--- src/rtl/float_mon_pkg.sv ---
// Shared types and IEEE 754 single-precision field constants for the settle monitor.
package float_mon_pkg;

  localparam int EXP_W   = 8;
  localparam int MAN_W   = 23;
  localparam int EXP_MAX = 255;

  typedef enum logic [1:0] {
    ST_IDLE   = 2'd0,
    ST_SETTLE = 2'd1,
    ST_HOLD   = 2'd2
  } state_t;

  typedef enum logic [2:0] {
    CLS_ZERO   = 3'd0,
    CLS_DENORM = 3'd1,
    CLS_NORMAL = 3'd2,
    CLS_INF    = 3'd3,
    CLS_NAN    = 3'd4
  } fclass_t;

endpackage

--- src/rtl/ieee754_classify.sv ---
// Combinational IEEE 754 single-precision classifier; the sign bit plays no part.
module ieee754_classify
  import float_mon_pkg::*;
(
  input  logic [31:0] word_i,
  output fclass_t     class_o
);

  logic [EXP_W-1:0] exp_f;
  logic [MAN_W-1:0] man_f;
  logic             unused_sign;

  assign exp_f       = word_i[30:23];
  assign man_f       = word_i[22:0];
  assign unused_sign = word_i[31];

  always_comb begin
    class_o = CLS_NORMAL;
    if (exp_f == '0) begin
      class_o = (man_f == '0) ? CLS_ZERO : CLS_DENORM;
    end else if (exp_f == EXP_W'(EXP_MAX)) begin
      class_o = (man_f == '0) ? CLS_INF : CLS_NAN;
    end
  end

endmodule

--- src/rtl/float_settle_monitor.sv ---
// Waits for a float input to repeat STABLE_CNT times (or for TIMEOUT cycles),
// then holds the captured sample, its class and the cycle count until consumed.
module float_settle_monitor
  import float_mon_pkg::*;
#(
  parameter int STABLE_CNT = 20,
  parameter int TIMEOUT    = 1000,
  parameter int CNT_W      = 10
) (
  input  logic             clk_100k,
  input  logic             reset_n,
  input  logic             start,
  input  logic [31:0]      sample_in,
  input  logic             res_ready,
  output logic             busy,
  output logic             res_valid,
  output logic [31:0]      res_value,
  output logic             res_stable,
  output logic [2:0]       res_class,
  output logic [CNT_W-1:0] res_cycles,
  output state_t           dbg_state_o
);

  localparam logic [CNT_W-1:0] STABLE_C  = CNT_W'(STABLE_CNT);
  localparam logic [CNT_W-1:0] TIMEOUT_C = CNT_W'(TIMEOUT);

  // Handshake: res_valid is high for the whole HOLD state; the result is
  // consumed on the first rising edge where res_valid and res_ready are both 1.

  state_t           state_q, state_d;
  logic [31:0]      prev_q, prev_d;
  logic [CNT_W-1:0] run_q, run_d;
  logic [CNT_W-1:0] elapsed_q, elapsed_d;
  logic [31:0]      res_value_q, res_value_d;
  logic             res_stable_q, res_stable_d;
  fclass_t          res_class_q, res_class_d;
  logic [CNT_W-1:0] res_cycles_q, res_cycles_d;

  fclass_t          sample_class;
  logic             match;
  logic [CNT_W-1:0] run_inc;
  logic [CNT_W-1:0] elapsed_inc;

  ieee754_classify u_classify (
    .word_i  (sample_in),
    .class_o (sample_class)
  );

  assign match       = (sample_in == prev_q);
  assign run_inc     = run_q + CNT_W'(1);
  assign elapsed_inc = elapsed_q + CNT_W'(1);

  always_comb begin
    state_d      = state_q;
    prev_d       = prev_q;
    run_d        = run_q;
    elapsed_d    = elapsed_q;
    res_value_d  = res_value_q;
    res_stable_d = res_stable_q;
    res_class_d  = res_class_q;
    res_cycles_d = res_cycles_q;
    case (state_q)
      ST_IDLE: begin
        if (start) begin
          prev_d    = sample_in;
          run_d     = '0;
          elapsed_d = '0;
          state_d   = ST_SETTLE;
        end
      end
      ST_SETTLE: begin
        elapsed_d = elapsed_inc;
        prev_d    = sample_in;
        run_d     = match ? run_inc : '0;
        // Settling is tested first so a simultaneous timeout reports as stable.
        if (match && (run_inc == STABLE_C)) begin
          res_value_d  = sample_in;
          res_class_d  = sample_class;
          res_stable_d = 1'b1;
          res_cycles_d = elapsed_inc;
          state_d      = ST_HOLD;
        end else if (elapsed_inc == TIMEOUT_C) begin
          res_value_d  = sample_in;
          res_class_d  = sample_class;
          res_stable_d = 1'b0;
          res_cycles_d = TIMEOUT_C;
          state_d      = ST_HOLD;
        end
      end
      ST_HOLD: begin
        if (res_ready) begin
          state_d = ST_IDLE;
        end
      end
      default: state_d = ST_IDLE;
    endcase
  end

  always_ff @(posedge clk_100k or negedge reset_n) begin
    if (!reset_n) begin
      state_q      <= ST_IDLE;
      prev_q       <= '0;
      run_q        <= '0;
      elapsed_q    <= '0;
      res_value_q  <= '0;
      res_stable_q <= 1'b0;
      res_class_q  <= CLS_ZERO;
      res_cycles_q <= '0;
    end else begin
      state_q      <= state_d;
      prev_q       <= prev_d;
      run_q        <= run_d;
      elapsed_q    <= elapsed_d;
      res_value_q  <= res_value_d;
      res_stable_q <= res_stable_d;
      res_class_q  <= res_class_d;
      res_cycles_q <= res_cycles_d;
    end
  end

  assign busy        = (state_q != ST_IDLE);
  assign res_valid   = (state_q == ST_HOLD);
  assign res_value   = res_value_q;
  assign res_stable  = res_stable_q;
  assign res_class   = res_class_q;
  assign res_cycles  = res_cycles_q;
  assign dbg_state_o = state_q;

endmodule

--- config.mk ---
export PLATFORM = asap7
export DESIGN_NAME = float_settle_monitor
export DESIGN_NICKNAME = d
export VERILOG_FILES = /design/src/rtl/float_mon_pkg.sv /design/src/rtl/ieee754_classify.sv /design/src/rtl/float_settle_monitor.sv
export SDC_FILE = /design/constraint.sdc
export NUM_CORES = 1
export LEC_CHECK = 0
export BUFFER_PORTS_ARGS = -buffer_cell BUFx2_ASAP7_75t_R
export CAP_MARGIN = 20
export CORE_UTILIZATION = 55
export CORNER = TC
export CTS_BUF_LIST = BUFx8_ASAP7_75t_R
export DETAILED_ROUTE_END_ITERATION = 16
export PLACE_DENSITY = 0.81
export SYNTH_ARGS = -nofsm -noshare
export SYNTH_HDL_FRONTEND = slang
export SYNTH_SLANG_ARGS = --single-unit
export TNS_END_PERCENT = 5
--- constraint.sdc ---
# times in ps, capacitances in fF
create_clock -name clk_100k -period 440 [get_ports clk_100k]
set_input_delay 44 -clock clk_100k [delete_from_list [all_inputs] [get_ports clk_100k]]
set_output_delay 44 -clock clk_100k [all_outputs]
set_load 0.5 [all_outputs]
# [Word-level counts from Yosys, hierarchy flattened]
# Index checks and enable logic that the tools add are counted.
[classes] add_sub_neg=2 eq_ne=9 muxes=23 reduce_logical=10
[ops] op="$mux W32" n=3
[ops] op="$pmux W32 S2" n=1
[ops] op="$mux W10" n=4
[ops] op="$pmux W10 S2" n=2
[ops] op="$eq A32 B32 Y1" n=1
[ops] op="$logic_not A23 Y1" n=1
[ops] op="$add A10 B1 Y10 const B" n=2
[ops] op="$mux W3" n=5
[ops] op="$eq A10 B10 Y1 const B" n=1
[ops] op="$eq A10 B5 Y1 const B" n=1
[ops] op="$eq A8 B8 Y1 const B" n=1
[ops] op="$logic_not A8 Y1" n=1
[ops] op="$mux W2" n=4
[ops] op="$pmux W2 S3" n=1
[ops] op="$reduce_bool A2 Y1" n=3
[ops] op="$ne A2 B2 Y1 const B" n=2
[ops] op="$reduce_and A2 Y1" n=2
[ops] op="$mux W1" n=3
[ops] op="$ne A3 B3 Y1 const B" n=1
[ops] op="$reduce_and A3 Y1" n=1
[ops] op="$eq A2 B1 Y1 const B" n=1
[ops] op="$eq A2 B2 Y1 const B" n=1
[ops] op="$logic_not A2 Y1" n=1
[ops] op="$logic_and A1 B1 Y1" n=1
[word_totals] regBits=100 input_bits=36 out_inout_bits=50

# [Depth between registers and ports, before layout]
# Gate-level depths: netlist of the first run.
[depth] ltp_word=6 ltp_mapped=10 ltp_nobuf=6

# [Hierarchy]
# Synthesis of the first run repeated with hierarchy kept, for this count alone.
[hier_totals] cells_unflattened=503 area_unflattened_um2=76.924
[modules_own_cells] module="float_settle_monitor" n_inst=1 cells_each=487 area_each_um2=74.912 seq_area_each_um2=37.908
[modules_own_cells] module="ieee754_classify" n_inst=1 cells_each=16 area_each_um2=2.012 seq_area_each_um2=0.000

# [Worst setup path after synthesis of the first run]
# Ideal clock, no wire load.
[synth_timing] path_type="reg2reg" startpoint="reg prev_q[9]" endpoint="reg res_class_q[2], in the netlist res_class[2]" setup_time_ps=26.9 arrival_ps=326.8 required_time_ps=413.1 setup_slack_ps=86.2 stages_incl_launch_ff=10 path_buffers=3 period_less_slack_ps=353.8 cell_sequence="DFFASRHQNx1 AND2x4 OR4x1 OR4x1 OR5x1 BUFx3 AO21x1 BUFx6f BUFx12f AOI21x1"
[synth_between] elab_chain_len=4
[synth_rtl] element="start: declaration" line_no="float_settle_monitor.sv:31" rtl="logic [31:0] prev_q, prev_d;"
[synth_rtl] element="start signal: assignment" line_no="float_settle_monitor.sv:111" rtl="prev_q <= prev_d;"
[synth_rtl] element="$eq A32 B32 Y1 (*)" line_no="float_settle_monitor.sv:49" rtl="assign match = (sample_in == prev_q);"
[synth_rtl] element="$logic_and A1 B1 Y1 (*)" line_no="float_settle_monitor.sv:76" rtl="if (match && (run_inc == STABLE_C)) begin"
[synth_rtl] element="$reduce_bool A2 Y1 (no line)"
[synth_rtl] element="$reduce_and A2 Y1 (no line)"
[synth_rtl] element="end signal: assignment" line_no="float_settle_monitor.sv:116" rtl="res_class_q <= res_class_d;"
[synth_rtl] element="end: declaration" line_no="float_settle_monitor.sv:36" rtl="fclass_t res_class_q, res_class_d;"
# Mark *: on every way between the ends. The rest lies on a longest branch, timed or not.
# A chain may end at the register's enable or synchronous reset.

# [Worst setup path in the final report of the first run]
[layout_timing] startpoint="reg elapsed_q[0]" endpoint="reg res_cycles_q[5], in the netlist res_cycles[5]"
[layout_between] elab_chain_len=4
[layout_rtl] element="start: declaration" line_no="float_settle_monitor.sv:33" rtl="logic [CNT_W-1:0] elapsed_q, elapsed_d;"
[layout_rtl] element="start signal: assignment" line_no="float_settle_monitor.sv:113" rtl="elapsed_q <= elapsed_d;"
[layout_rtl] element="$add A10 B1 Y10 (*)" line_no="float_settle_monitor.sv:51" rtl="assign elapsed_inc = elapsed_q + CNT_W'(1);"
[layout_rtl] element="$eq A10 B10 Y1" line_no="float_settle_monitor.sv:82" rtl="end else if (elapsed_inc == TIMEOUT_C) begin"
[layout_rtl] element="$reduce_bool A2 Y1 (no line)"
[layout_rtl] element="$reduce_and A2 Y1 (no line)"
[layout_rtl] element="end signal: assignment" line_no="float_settle_monitor.sv:117" rtl="res_cycles_q <= res_cycles_d;"
[layout_rtl] element="end: declaration" line_no="float_settle_monitor.sv:37" rtl="logic [CNT_W-1:0] res_cycles_q, res_cycles_d;"
# Marks and branches as above.

==> results.yml, run 1 <==
pwr:
  ir_worst_vdd_mv: 1.91
  seqPwrFrac: 0.464
  clockPowerShare: 0.342
  switching_share: 0.317
  total_power_uw: 537
  p_leak_nw: 67.1
  p_per_area_mw_per_mm2: 5530
  comb_power_share: 0.194
  p_int_uw: 366
  power.switching_uw: 170
logic_synthesis:
  yosysWarnings: 1
  yosysSeqAreaShare: 0.452
  yosys_register_bits: 100
  netlist-cell-type-count: 35
  syn_area_um2: 83.8
  avgSynthCellArea_um2: 0.152
  syn_inst: 553
cts:
  post-cts-setup-buffers: 0
  clock_latency_ps: 58
  clockBufferDepth: 2
  root_buffer: "BUFx8"
  cts_buffers: 9
  cts.sinks: 100
  htree_levels: 3
  cts_repair_resize_count: 0
  cts_hold_buf: 0
  cts_tree: "built"
  cts.clk_slew.worst_paths_ps: 22
floorplan:
  rows: 45
  die_h_um: 14.3
  coreArea_um2: 150
  fp.dieW_um: 14.3
  die_area_um2: 206
  io_pins: 86
  start_util: 0.560
layout:
  syn_to_final_growth_pct: 15.7
  ff_latch_area_um2: 37.9
  fillCellCount: 763
  drive_gt1_frac: 0.252
  most-common-layout-cells: "DFFASRHQNx1, TIEHIx1, BUFx2, INVx1, AO21x1"
  finalNetCount: 758
  antenna_cells: 0
  multi_input_area_um2: 39.3
critical_path:
  required_ps: 478
  start_kind: "flip-flop"
  worstSetupPathType: "flip-flop to flip-flop"
  arrival_ps: 427
  cp_max_fo: 14
  cp-end-kind: "flip-flop"
sta:
  finalMaxSlewViolations: 0
  setup_viol: 0
  hold_viol_final: 0
  worst_pin_slew_ps: 191
  rsz0062_at_grt: "false"
  fin_hold_ws_ps: 8.42
  clock.fmax_mhz: 2570
  post-route-period-util: 0.884
  tns_ps: 0
  slew_headroom: 0.403
  fin_skew_ps: 4.90
  fin_crit_ps: 389
grt:
  grt_pass1_vias: 5243
  gr-total-overflow: 0
  grt_pass1_wl_mm: 2.64
  grt_usage: 0.0985
  grt_max_degree: 59
detailed_routing:
  drc: 0
  routed_wl_mm: 1.62
  vias: 5781
  first_pass_iters: 5
  drtIter0Drc: 111
  wl_per_cell_um: 1.98
  avgViaCountPerCell: 7.08
  ant_nets: 0
placed_design:
  dp_hpwl_mm: 1.21
  io_buffer_count: 85
  place_congestion: 0.620
min_path:
  hp-class: "input pin to async pin"
run_status:
  status: "completed"
run:
  cap_viol_max_count: 0
sequential cells by signal (all words and copies together) (netlist names):
signal,cells
res_value,32
prev_q,32
dbg_state_o,2
res_class,3
run_q,10
elapsed_q,10
res_cycles,10
res_stable,1
cell type report:
class,count,area share
clock buffer,11,0.0198
clock inverter,5,0.00436
inverter,70,0.0316
multi-input combinational,345,0.405
sequential,100,0.391
tap,90,0.0271
tie,100,0.0451
timing repair buffer,96,0.0758
cells by family after synthesis:
logic type / count (synthesis) / synth area share
compound gates: 161 / 0.234
xor+xnor: 33 / 0.0647
buf+inv: 107 / 0.0781
flops: 100 / 0.452
other cells: 1 / 0.000522
simple gates: 151 / 0.171
power groups by stage:
stage               sequential, mW  clock (mW)  combinational [mW]
floorplan                    0.246           0              0.0850
detailed placement           0.254           0               0.103
CTS                          0.249       0.185               0.104
global route                 0.251       0.193               0.110
global placement             0.254           0               0.102
finish                       0.249       0.184               0.104
path summary, 6_finish.rpt:
kind / from / to / slack [ps] / depth (start not counted)
setup / recovery: elapsed_q[0]$_DFFE_PN0P_ / res_cycles[5]$_DFFE_PN0P_ / 51 / 6
hold / removal: reset_n / res_value[18]$_DFFE_PN0P_ / 8 / 1
setup reg to reg: elapsed_q[0]$_DFFE_PN0P_ / res_cycles[5]$_DFFE_PN0P_ / 51 / 6
hold reg to reg: res_cycles[2]$_DFFE_PN0P_ / res_cycles[2]$_DFFE_PN0P_ / 56 / 1
max in group asynchronous: reset_n / run_q[1]$_DFFE_PN0P_ / 299 / 2
min in group clk_100k: res_ready / dbg_state_o[1]$_DFFE_PN0P_ / 12 / 3
cells in the mapped netlist:
| cell | n | area (µm²) |
|---|---|---|
| AND2x2 | 12 | 1.05 |
| AND2x4 | 1 | 0.146 |
| AND3x1 | 8 | 0.700 |
| AND4x1 | 8 | 0.816 |
| AND5x1 | 3 | 0.350 |
| AO21x1 | 46 | 4.02 |
| AO221x1 | 4 | 0.583 |
| AO22x1 | 2 | 0.262 |
| AO32x1 | 3 | 0.350 |
| AOI211x1 | 34 | 5.95 |
| AOI21x1 | 33 | 3.85 |
| AOI22x1 | 1 | 0.146 |
| BUFx12f | 3 | 0.787 |
| BUFx2 | 29 | 2.11 |
| BUFx3 | 2 | 0.175 |
| BUFx4f | 1 | 0.117 |
| BUFx6f | 2 | 0.292 |
| DFFASRHQNx1 | 100 | 37.9 |
| INVx1 | 70 | 3.06 |
| NAND2x1 | 17 | 1.49 |
| NOR2x1 | 42 | 3.67 |
| NOR3x1 | 3 | 0.481 |
| OA211x2 | 5 | 0.583 |
| OA21x2 | 15 | 1.53 |
| OA22x2 | 4 | 0.583 |
| OAI21x1 | 11 | 1.28 |
| OAI22x1 | 3 | 0.437 |
| OR2x2 | 9 | 0.787 |
| OR3x1 | 18 | 1.57 |
| OR4x1 | 19 | 1.94 |
| OR5x1 | 11 | 1.28 |
| TIEHIx1 | 1 | 0.0437 |
| XNOR2x1 | 9 | 1.57 |
| XNOR2x2 | 21 | 3.37 |
| XOR2x2 | 3 | 0.481 |
worst max-delay path, cell delays in order (launching register included):
cell,delay (ps)
DFFASRHQNx1,81
OR3x1,57
OR5x1,53
OR4x1,41
NOR2x1,24
AO21x1,68
OA21x2,40
per-stage QoR:
step | std cells | cell area, µm² | setup WS, ps | util
detailed placement | 801 | 94.6 | 56.6 | 0.633
global route | 817 | 97.0 | 39.9 | 0.648
global placement | 801 | 94.6 | 65.6 | 0.633
finish | 817 | 97.0 | 51.1 | 0.648
CTS | 817 | 97.0 | 53.4 | 0.648
floorplan | 652 | 88.1 | 86.2 | -
per-layer routing:
layer	routed length [µm]	up-vias	track usage
M3	793	388	0.191
M5	65	0	0.0375
M6	0	0	0
M4	179	65	0.0240
M7	0	-	0
M1	-	2130	-
M2	583	3198	0.233
Power figures use the tool's default switching activity.
==> run 2: changes to the inputs <==
--- a/config.mk
+++ b/config.mk
@@ -13,3 +13,3 @@
 export DETAILED_ROUTE_END_ITERATION = 16
-export PLACE_DENSITY = 0.81
+export PLACE_DENSITY = 0.85
 export SYNTH_ARGS = -nofsm -noshare
==> constraint.sdc (replaced) <==
# times in ps, capacitances in fF
create_clock -name clk_100k -period 440 [get_ports clk_100k]
set_input_delay 0 -clock clk_100k [delete_from_list [all_inputs] [get_ports clk_100k]]
set_output_delay 0 -clock clk_100k [all_outputs]
set_load 0.5 [all_outputs]
==> results.yml, run 2 (synthesized netlist as in run 1, its figures left out) <==
floorplan:
  die_area_um2: 206
  fp.dieW_um: 14.3
  die_h_um: 14.3
  rows: 45
  start_util: 0.560
  coreArea_um2: 150
  io_pins: 86
sta:
  fin_hold_ws_ps: 4.09
  post-route-period-util: 0.874
  clock.fmax_mhz: 2600
  finalMaxSlewViolations: 0
  setup_viol: 0
  setup_slack_ps: 55.4
  hold_viol_final: 0
  rsz0062_at_grt: "false"
  worst_pin_slew_ps: 245
  fin_crit_ps: 385
  slew_headroom: 0.234
  fin_skew_ps: 3.80
  tns_ps: 0
placed_design:
  io_buffer_count: 85
  place_area_um2: 94.6
  dp_hpwl_mm: 1.21
  place_ws_ps: 62.0
  placedCellCount: 800
  place_congestion: 0.607
layout:
  design_area_um2: 102
  mostFrequentLayoutCell: "BUFx2"
  fin_cells: 885
  fin_util: 0.681
  most-common-layout-cells: "BUFx2, DFFASRHQNx1, TIEHIx1, INVx1, AO21x1"
  finalNetCount: 828
  drive_gt1_frac: 0.314
  syn_to_final_growth_pct: 21.6
  antenna_cells: 0
run:
  cap_viol_max_count: 0
grt:
  grt_usage: 0.109
  grt_pass1_wl_mm: 2.90
  grt_pass1_vias: 5917
  grt_max_degree: 55
  gr-total-overflow: 0
run_status:
  status: "completed"
cts:
  cts_tree: "built"
  clock_latency_ps: 56
  post-cts-setup-buffers: 0
  root_buffer: "BUFx8"
  cts.clk_slew.worst_paths_ps: 18
  htree_levels: 3
  cts.sinks: 100
  cts_buffers: 9
  clockBufferDepth: 2
pwr:
  total_power_uw: 540
  ir_worst_vdd_mv: 2.34
  p_per_area_mw_per_mm2: 5300
  p_leak_nw: 71.6
critical_path:
  cp_slowest_cell: "DFFASRHQNx1"
  worstSetupPathType: "flip-flop to flip-flop"
  start_kind: "flip-flop"
  arrival_ps: 420
  cp_max_fo: 44
  r2r_setup_slack_ps: 55
  cp_cell_sequence: "OR5x1 > OR3x1 > AOI22x1 > OR5x1 > BUFx6f > AOI211x1 > AOI21x1"
  cp-end-kind: "flip-flop"
  required_ps: 476
  max_stage_delay_ps: 81
  cp_common_cell: "OR5x1"
min_path:
  hp-class: "input pin to async pin"
detailed_routing:
  avgViaCountPerCell: 7.10
  ant_nets: 0
  first_pass_iters: 4
  routed_wl_mm: 1.78
  drtIter0Drc: 197
  wl_per_cell_um: 2.01
  vias: 6281
  drc: 0
==> run 2: final timing paths <==
check | endpoint | startpoint | cells past startpoint
worst max-delay path | res_value[14]$_DFFE_PN0P_ | run_q[1]$_DFFE_PN0P_ | 7
worst min-delay path | prev_q[22]$_DFFE_PN0P_ | reset_n | 5
worst max register to register | res_value[14]$_DFFE_PN0P_ | run_q[1]$_DFFE_PN0P_ | 7
worst min register to register | res_cycles[2]$_DFFE_PN0P_ | res_cycles[2]$_DFFE_PN0P_ | 1
max in group asynchronous | prev_q[1]$_DFFE_PN0P_ | reset_n | 5
min in group clk_100k | prev_q[22]$_DFFE_PN0P_ | sample_in[22] | 4
==> run 2: critical path: cells and delay by family, from the launching register on <==
family / cells / cell delay [ps]
AOI/OAI and AO/OA: 3 / 85
buffers and inverters: 1 / 41
DFF: 1 / 81
and+or+nand+nor: 3 / 140
==> run 2: per-layer routing <==
layer,routed length [µm],part of all wire,up-vias,GRT usage
M2,581,0.33,3400,0.242
M5,88,0.049,0,0.0434
M4,229,0.13,84,0.0299
M7,0,0,-,0
M6,0,0,0,0
M1,-,-,2268,-
M3,881,0.49,529,0.218
==> run 2: power by group <==
| group | internal [mW] | switching (mW) | total (mW) |
|---|---|---|---|
| Clock | 0.0868 | 0.0866 | 0.173 |
| Combinational | 0.0618 | 0.0550 | 0.117 |
| Sequential | 0.223 | 0.0270 | 0.250 |
==> run 2: cell type report <==
| cell class | instances | area, µm² |
|---|---|---|
| multi-input combinational | 345 | 39.3 |
| inverter | 70 | 3.06 |
| fill | 676 | 47.7 |
| timing repair buffer | 166 | 12.5 |
| clock inverter | 3 | 0.175 |
| clock buffer | 11 | 1.92 |
| sequential | 100 | 37.9 |
| tie | 100 | 4.37 |
| tap | 90 | 2.62 |
==> run 2: repair_timing <==
item / in CTS / in global routing
endpoints found under the hold margin: 119 / 0
hold buffers: 71 / 0
gates resized for setup: 0 / 0
==> run 3: changes to the inputs <==
ABC_AREA = 1   (was unset)
PLACE_DENSITY = 0.84   (was 0.85)
==> results.yml, run 3 <==
run_status:
  status: "completed"
grt:
  grt_pass1_vias: 6226
  grt_usage: 0.0997
  gr-total-overflow: 0
  grt_pass1_wl_mm: 2.92
  grt_max_degree: 46
detailed_routing:
  first_pass_iters: 3
  avgViaCountPerCell: 6.28
  wl_per_cell_um: 1.74
  vias: 6473
  wl_m3_um: 958
  wl_m2_um: 612
  m4_length_um: 159
  routed_wl_mm: 1.79
  drc: 0
  ant_nets: 0
  drtIter0Drc: 123
logic_synthesis:
  synth_top_cell_area_share: 0.408
  synth_most_common_cell: "NAND2x1"
  syn_area_um2: 92.9
  avgSynthCellArea_um2: 0.136
  synthArstFlopShare: 1.00
  yosysSeqAreaShare: 0.408
  netlist-cell-type-count: 30
  synthFlopType: "DFFASRHQNx1"
  synth_area_leaders: "DFFASRHQNx1, NAND2x1, NOR2x1"
  syn_inst: 683
  yosys_register_bits: 100
  synthTopCellsByCount: "NAND2x1, NOR2x1, DFFASRHQNx1"
  yosysWarnings: 1
  synth.largest_area_cell: "DFFASRHQNx1"
sta:
  slew_headroom: 0.487
  worst_pin_slew_ps: 164
  setup_viol: 0
  hold_viol_final: 0
  post-route-period-util: 0.916
  finalMaxSlewViolations: 0
  rsz0062_at_grt: "false"
  clock.fmax_mhz: 2480
  tns_ps: 0
  fin_skew_ps: 5.17
  fin_crit_ps: 403
critical_path:
  required_ps: 479
  arrival_ps: 442
  start_kind: "flip-flop"
  cp-end-kind: "flip-flop"
  cp_max_fo: 36
  worstSetupPathType: "flip-flop to flip-flop"
placed_design:
  io_buffer_count: 85
  place_congestion: 0.540
  dp_hpwl_mm: 1.22
cts:
  root_buffer: "BUFx8"
  htree_levels: 3
  cts.clk_slew.worst_paths_ps: 20
  cts_tree: "built"
  cts.sinks: 100
  clock_latency_ps: 57
  cts_buffers: 9
  clockBufferDepth: 2
  post-cts-setup-buffers: 0
layout:
  finalNetCount: 968
  drive_gt1_frac: 0.265
  syn_to_final_growth_pct: 20.1
  antenna_cells: 0
  fillCellCount: 863
  mostFrequentLayoutCell: "NAND2x1"
  most-common-layout-cells: "NAND2x1, BUFx2, NOR2x1, DFFASRHQNx1, TIEHIx1"
floorplan:
  coreArea_um2: 164
  rows: 47
  start_util: 0.565
  io_pins: 86
  die_h_um: 15.0
  fp.dieW_um: 15.0
  die_area_um2: 225
min_path:
  hp-class: "input pin to flip-flop"
pwr:
  p_per_area_mw_per_mm2: 5460
  ir_worst_vdd_mv: 2.50
  total_power_uw: 609
  p_leak_nw: 75.2
run:
  cap_viol_max_count: 0
==> run 3: cell types whose count changed after synthesis, sizes merged, moves of 11 or more <==
cell	before	now
AOI21	33	13
AOI211	34	0
BUF	37	26
INV	70	86
NAND2	17	173
NAND3	0	13
NOR2	42	119
OA21	15	1
OR3	18	3
OR4	19	7
XNOR2	30	0
XOR2	3	38
==> run 3: report_power, final <==
group          internal, mW  total, mW  switching (mW)  leakage (nW)
clock network        0.0957      0.189          0.0932          3.15
registers             0.228      0.249          0.0208          17.4
logic                0.0718      0.172          0.0999          54.6
==> run 3: per-layer routing <==
layer | global-route usage | vias up | part of all wire
M4 | 0.0220 | 65 | 0.089
M6 | 0 | 0 | 0
M7 | 0 | - | 0
M1 | - | 2507 | -
M5 | 0.0325 | 0 | 0.033
M2 | 0.214 | 3525 | 0.34
M3 | 0.216 | 376 | 0.54
==> run 3: logic make-up after synthesis <==
group,count (synthesis),share of synthesized area
xor gates and xnor gates,38,0.0656
AOI/OAI and AO/OA,88,0.0997
buffers and inverters,112,0.0739
and+or+nand+nor,344,0.352
DFF,100,0.408
other,1,0.000471
==> run 3: critical path, stage by stage (launching register included) <==
cell	delay, ps
DFFASRHQNx1	83
NOR2x2	34
NAND2x2	25
NOR2x2	22
NAND2x2	23
INVx2	9
NOR2x1	15
NOR2x1	18
NAND2x2	18
NOR2x1	14
OAI21x1	23
BUFx6f	45
NAND2x1	26
NAND2x2	19
==> run 3: final cells by class <==
cell class / instances / area [µm²] / share of cell area
clock buffers: 12 / 2.10 / 0.0188
clock inverters: 4 / 0.277 / 0.00248
inverters: 86 / 3.78 / 0.0339
multi-input cells: 470 / 48.1 / 0.431
flip-flops and latches: 100 / 37.9 / 0.340
well taps: 94 / 2.74 / 0.0246
tie cells: 100 / 4.37 / 0.0392
repair buffers: 165 / 12.3 / 0.110
==> run 3: worst paths after layout <==
kind	start	cells after the start	endpoint	slack [ps]
max	run_q[0]$_DFFE_PN0P_	13	res_value[17]$_DFFE_PN0P_	37
min	sample_in[16]	4	prev_q[16]$_DFFE_PN0P_	4
max reg2reg	run_q[0]$_DFFE_PN0P_	13	res_value[17]$_DFFE_PN0P_	37
min reg2reg	res_cycles[5]$_DFFE_PN0P_	1	res_cycles[5]$_DFFE_PN0P_	57
max in group asynchronous	reset_n	5	prev_q[26]$_DFFE_PN0P_	332
min in group asynchronous	reset_n	4	prev_q[27]$_DFFE_PN0P_	12
==> run 3: what timing repair did <==
item / in CTS / in global routing
resized for setup: 0 / 0
hold buffers: 71 / 0
endpoints found under the hold margin: 129 / 0
==> run 3: stage by stage <==
| step | setup slack [ps] | hold WS (ps) | instance area, µm² | utilization | std cells |
|---|---|---|---|---|---|
| global placement | 50.6 | 29.4 | 104 | 0.632 | 944 |
| floorplan | 83.1 | -21.2 | 97.2 | - | 782 |
| detailed placement | 41.2 | 29.9 | 104 | 0.632 | 944 |
| finish | 36.8 | 3.56 | 112 | 0.678 | 1031 |
| CTS | 41.8 | 3.53 | 112 | 0.678 | 1031 |
| global route | 21.7 | 2.01 | 112 | 0.678 | 1031 |
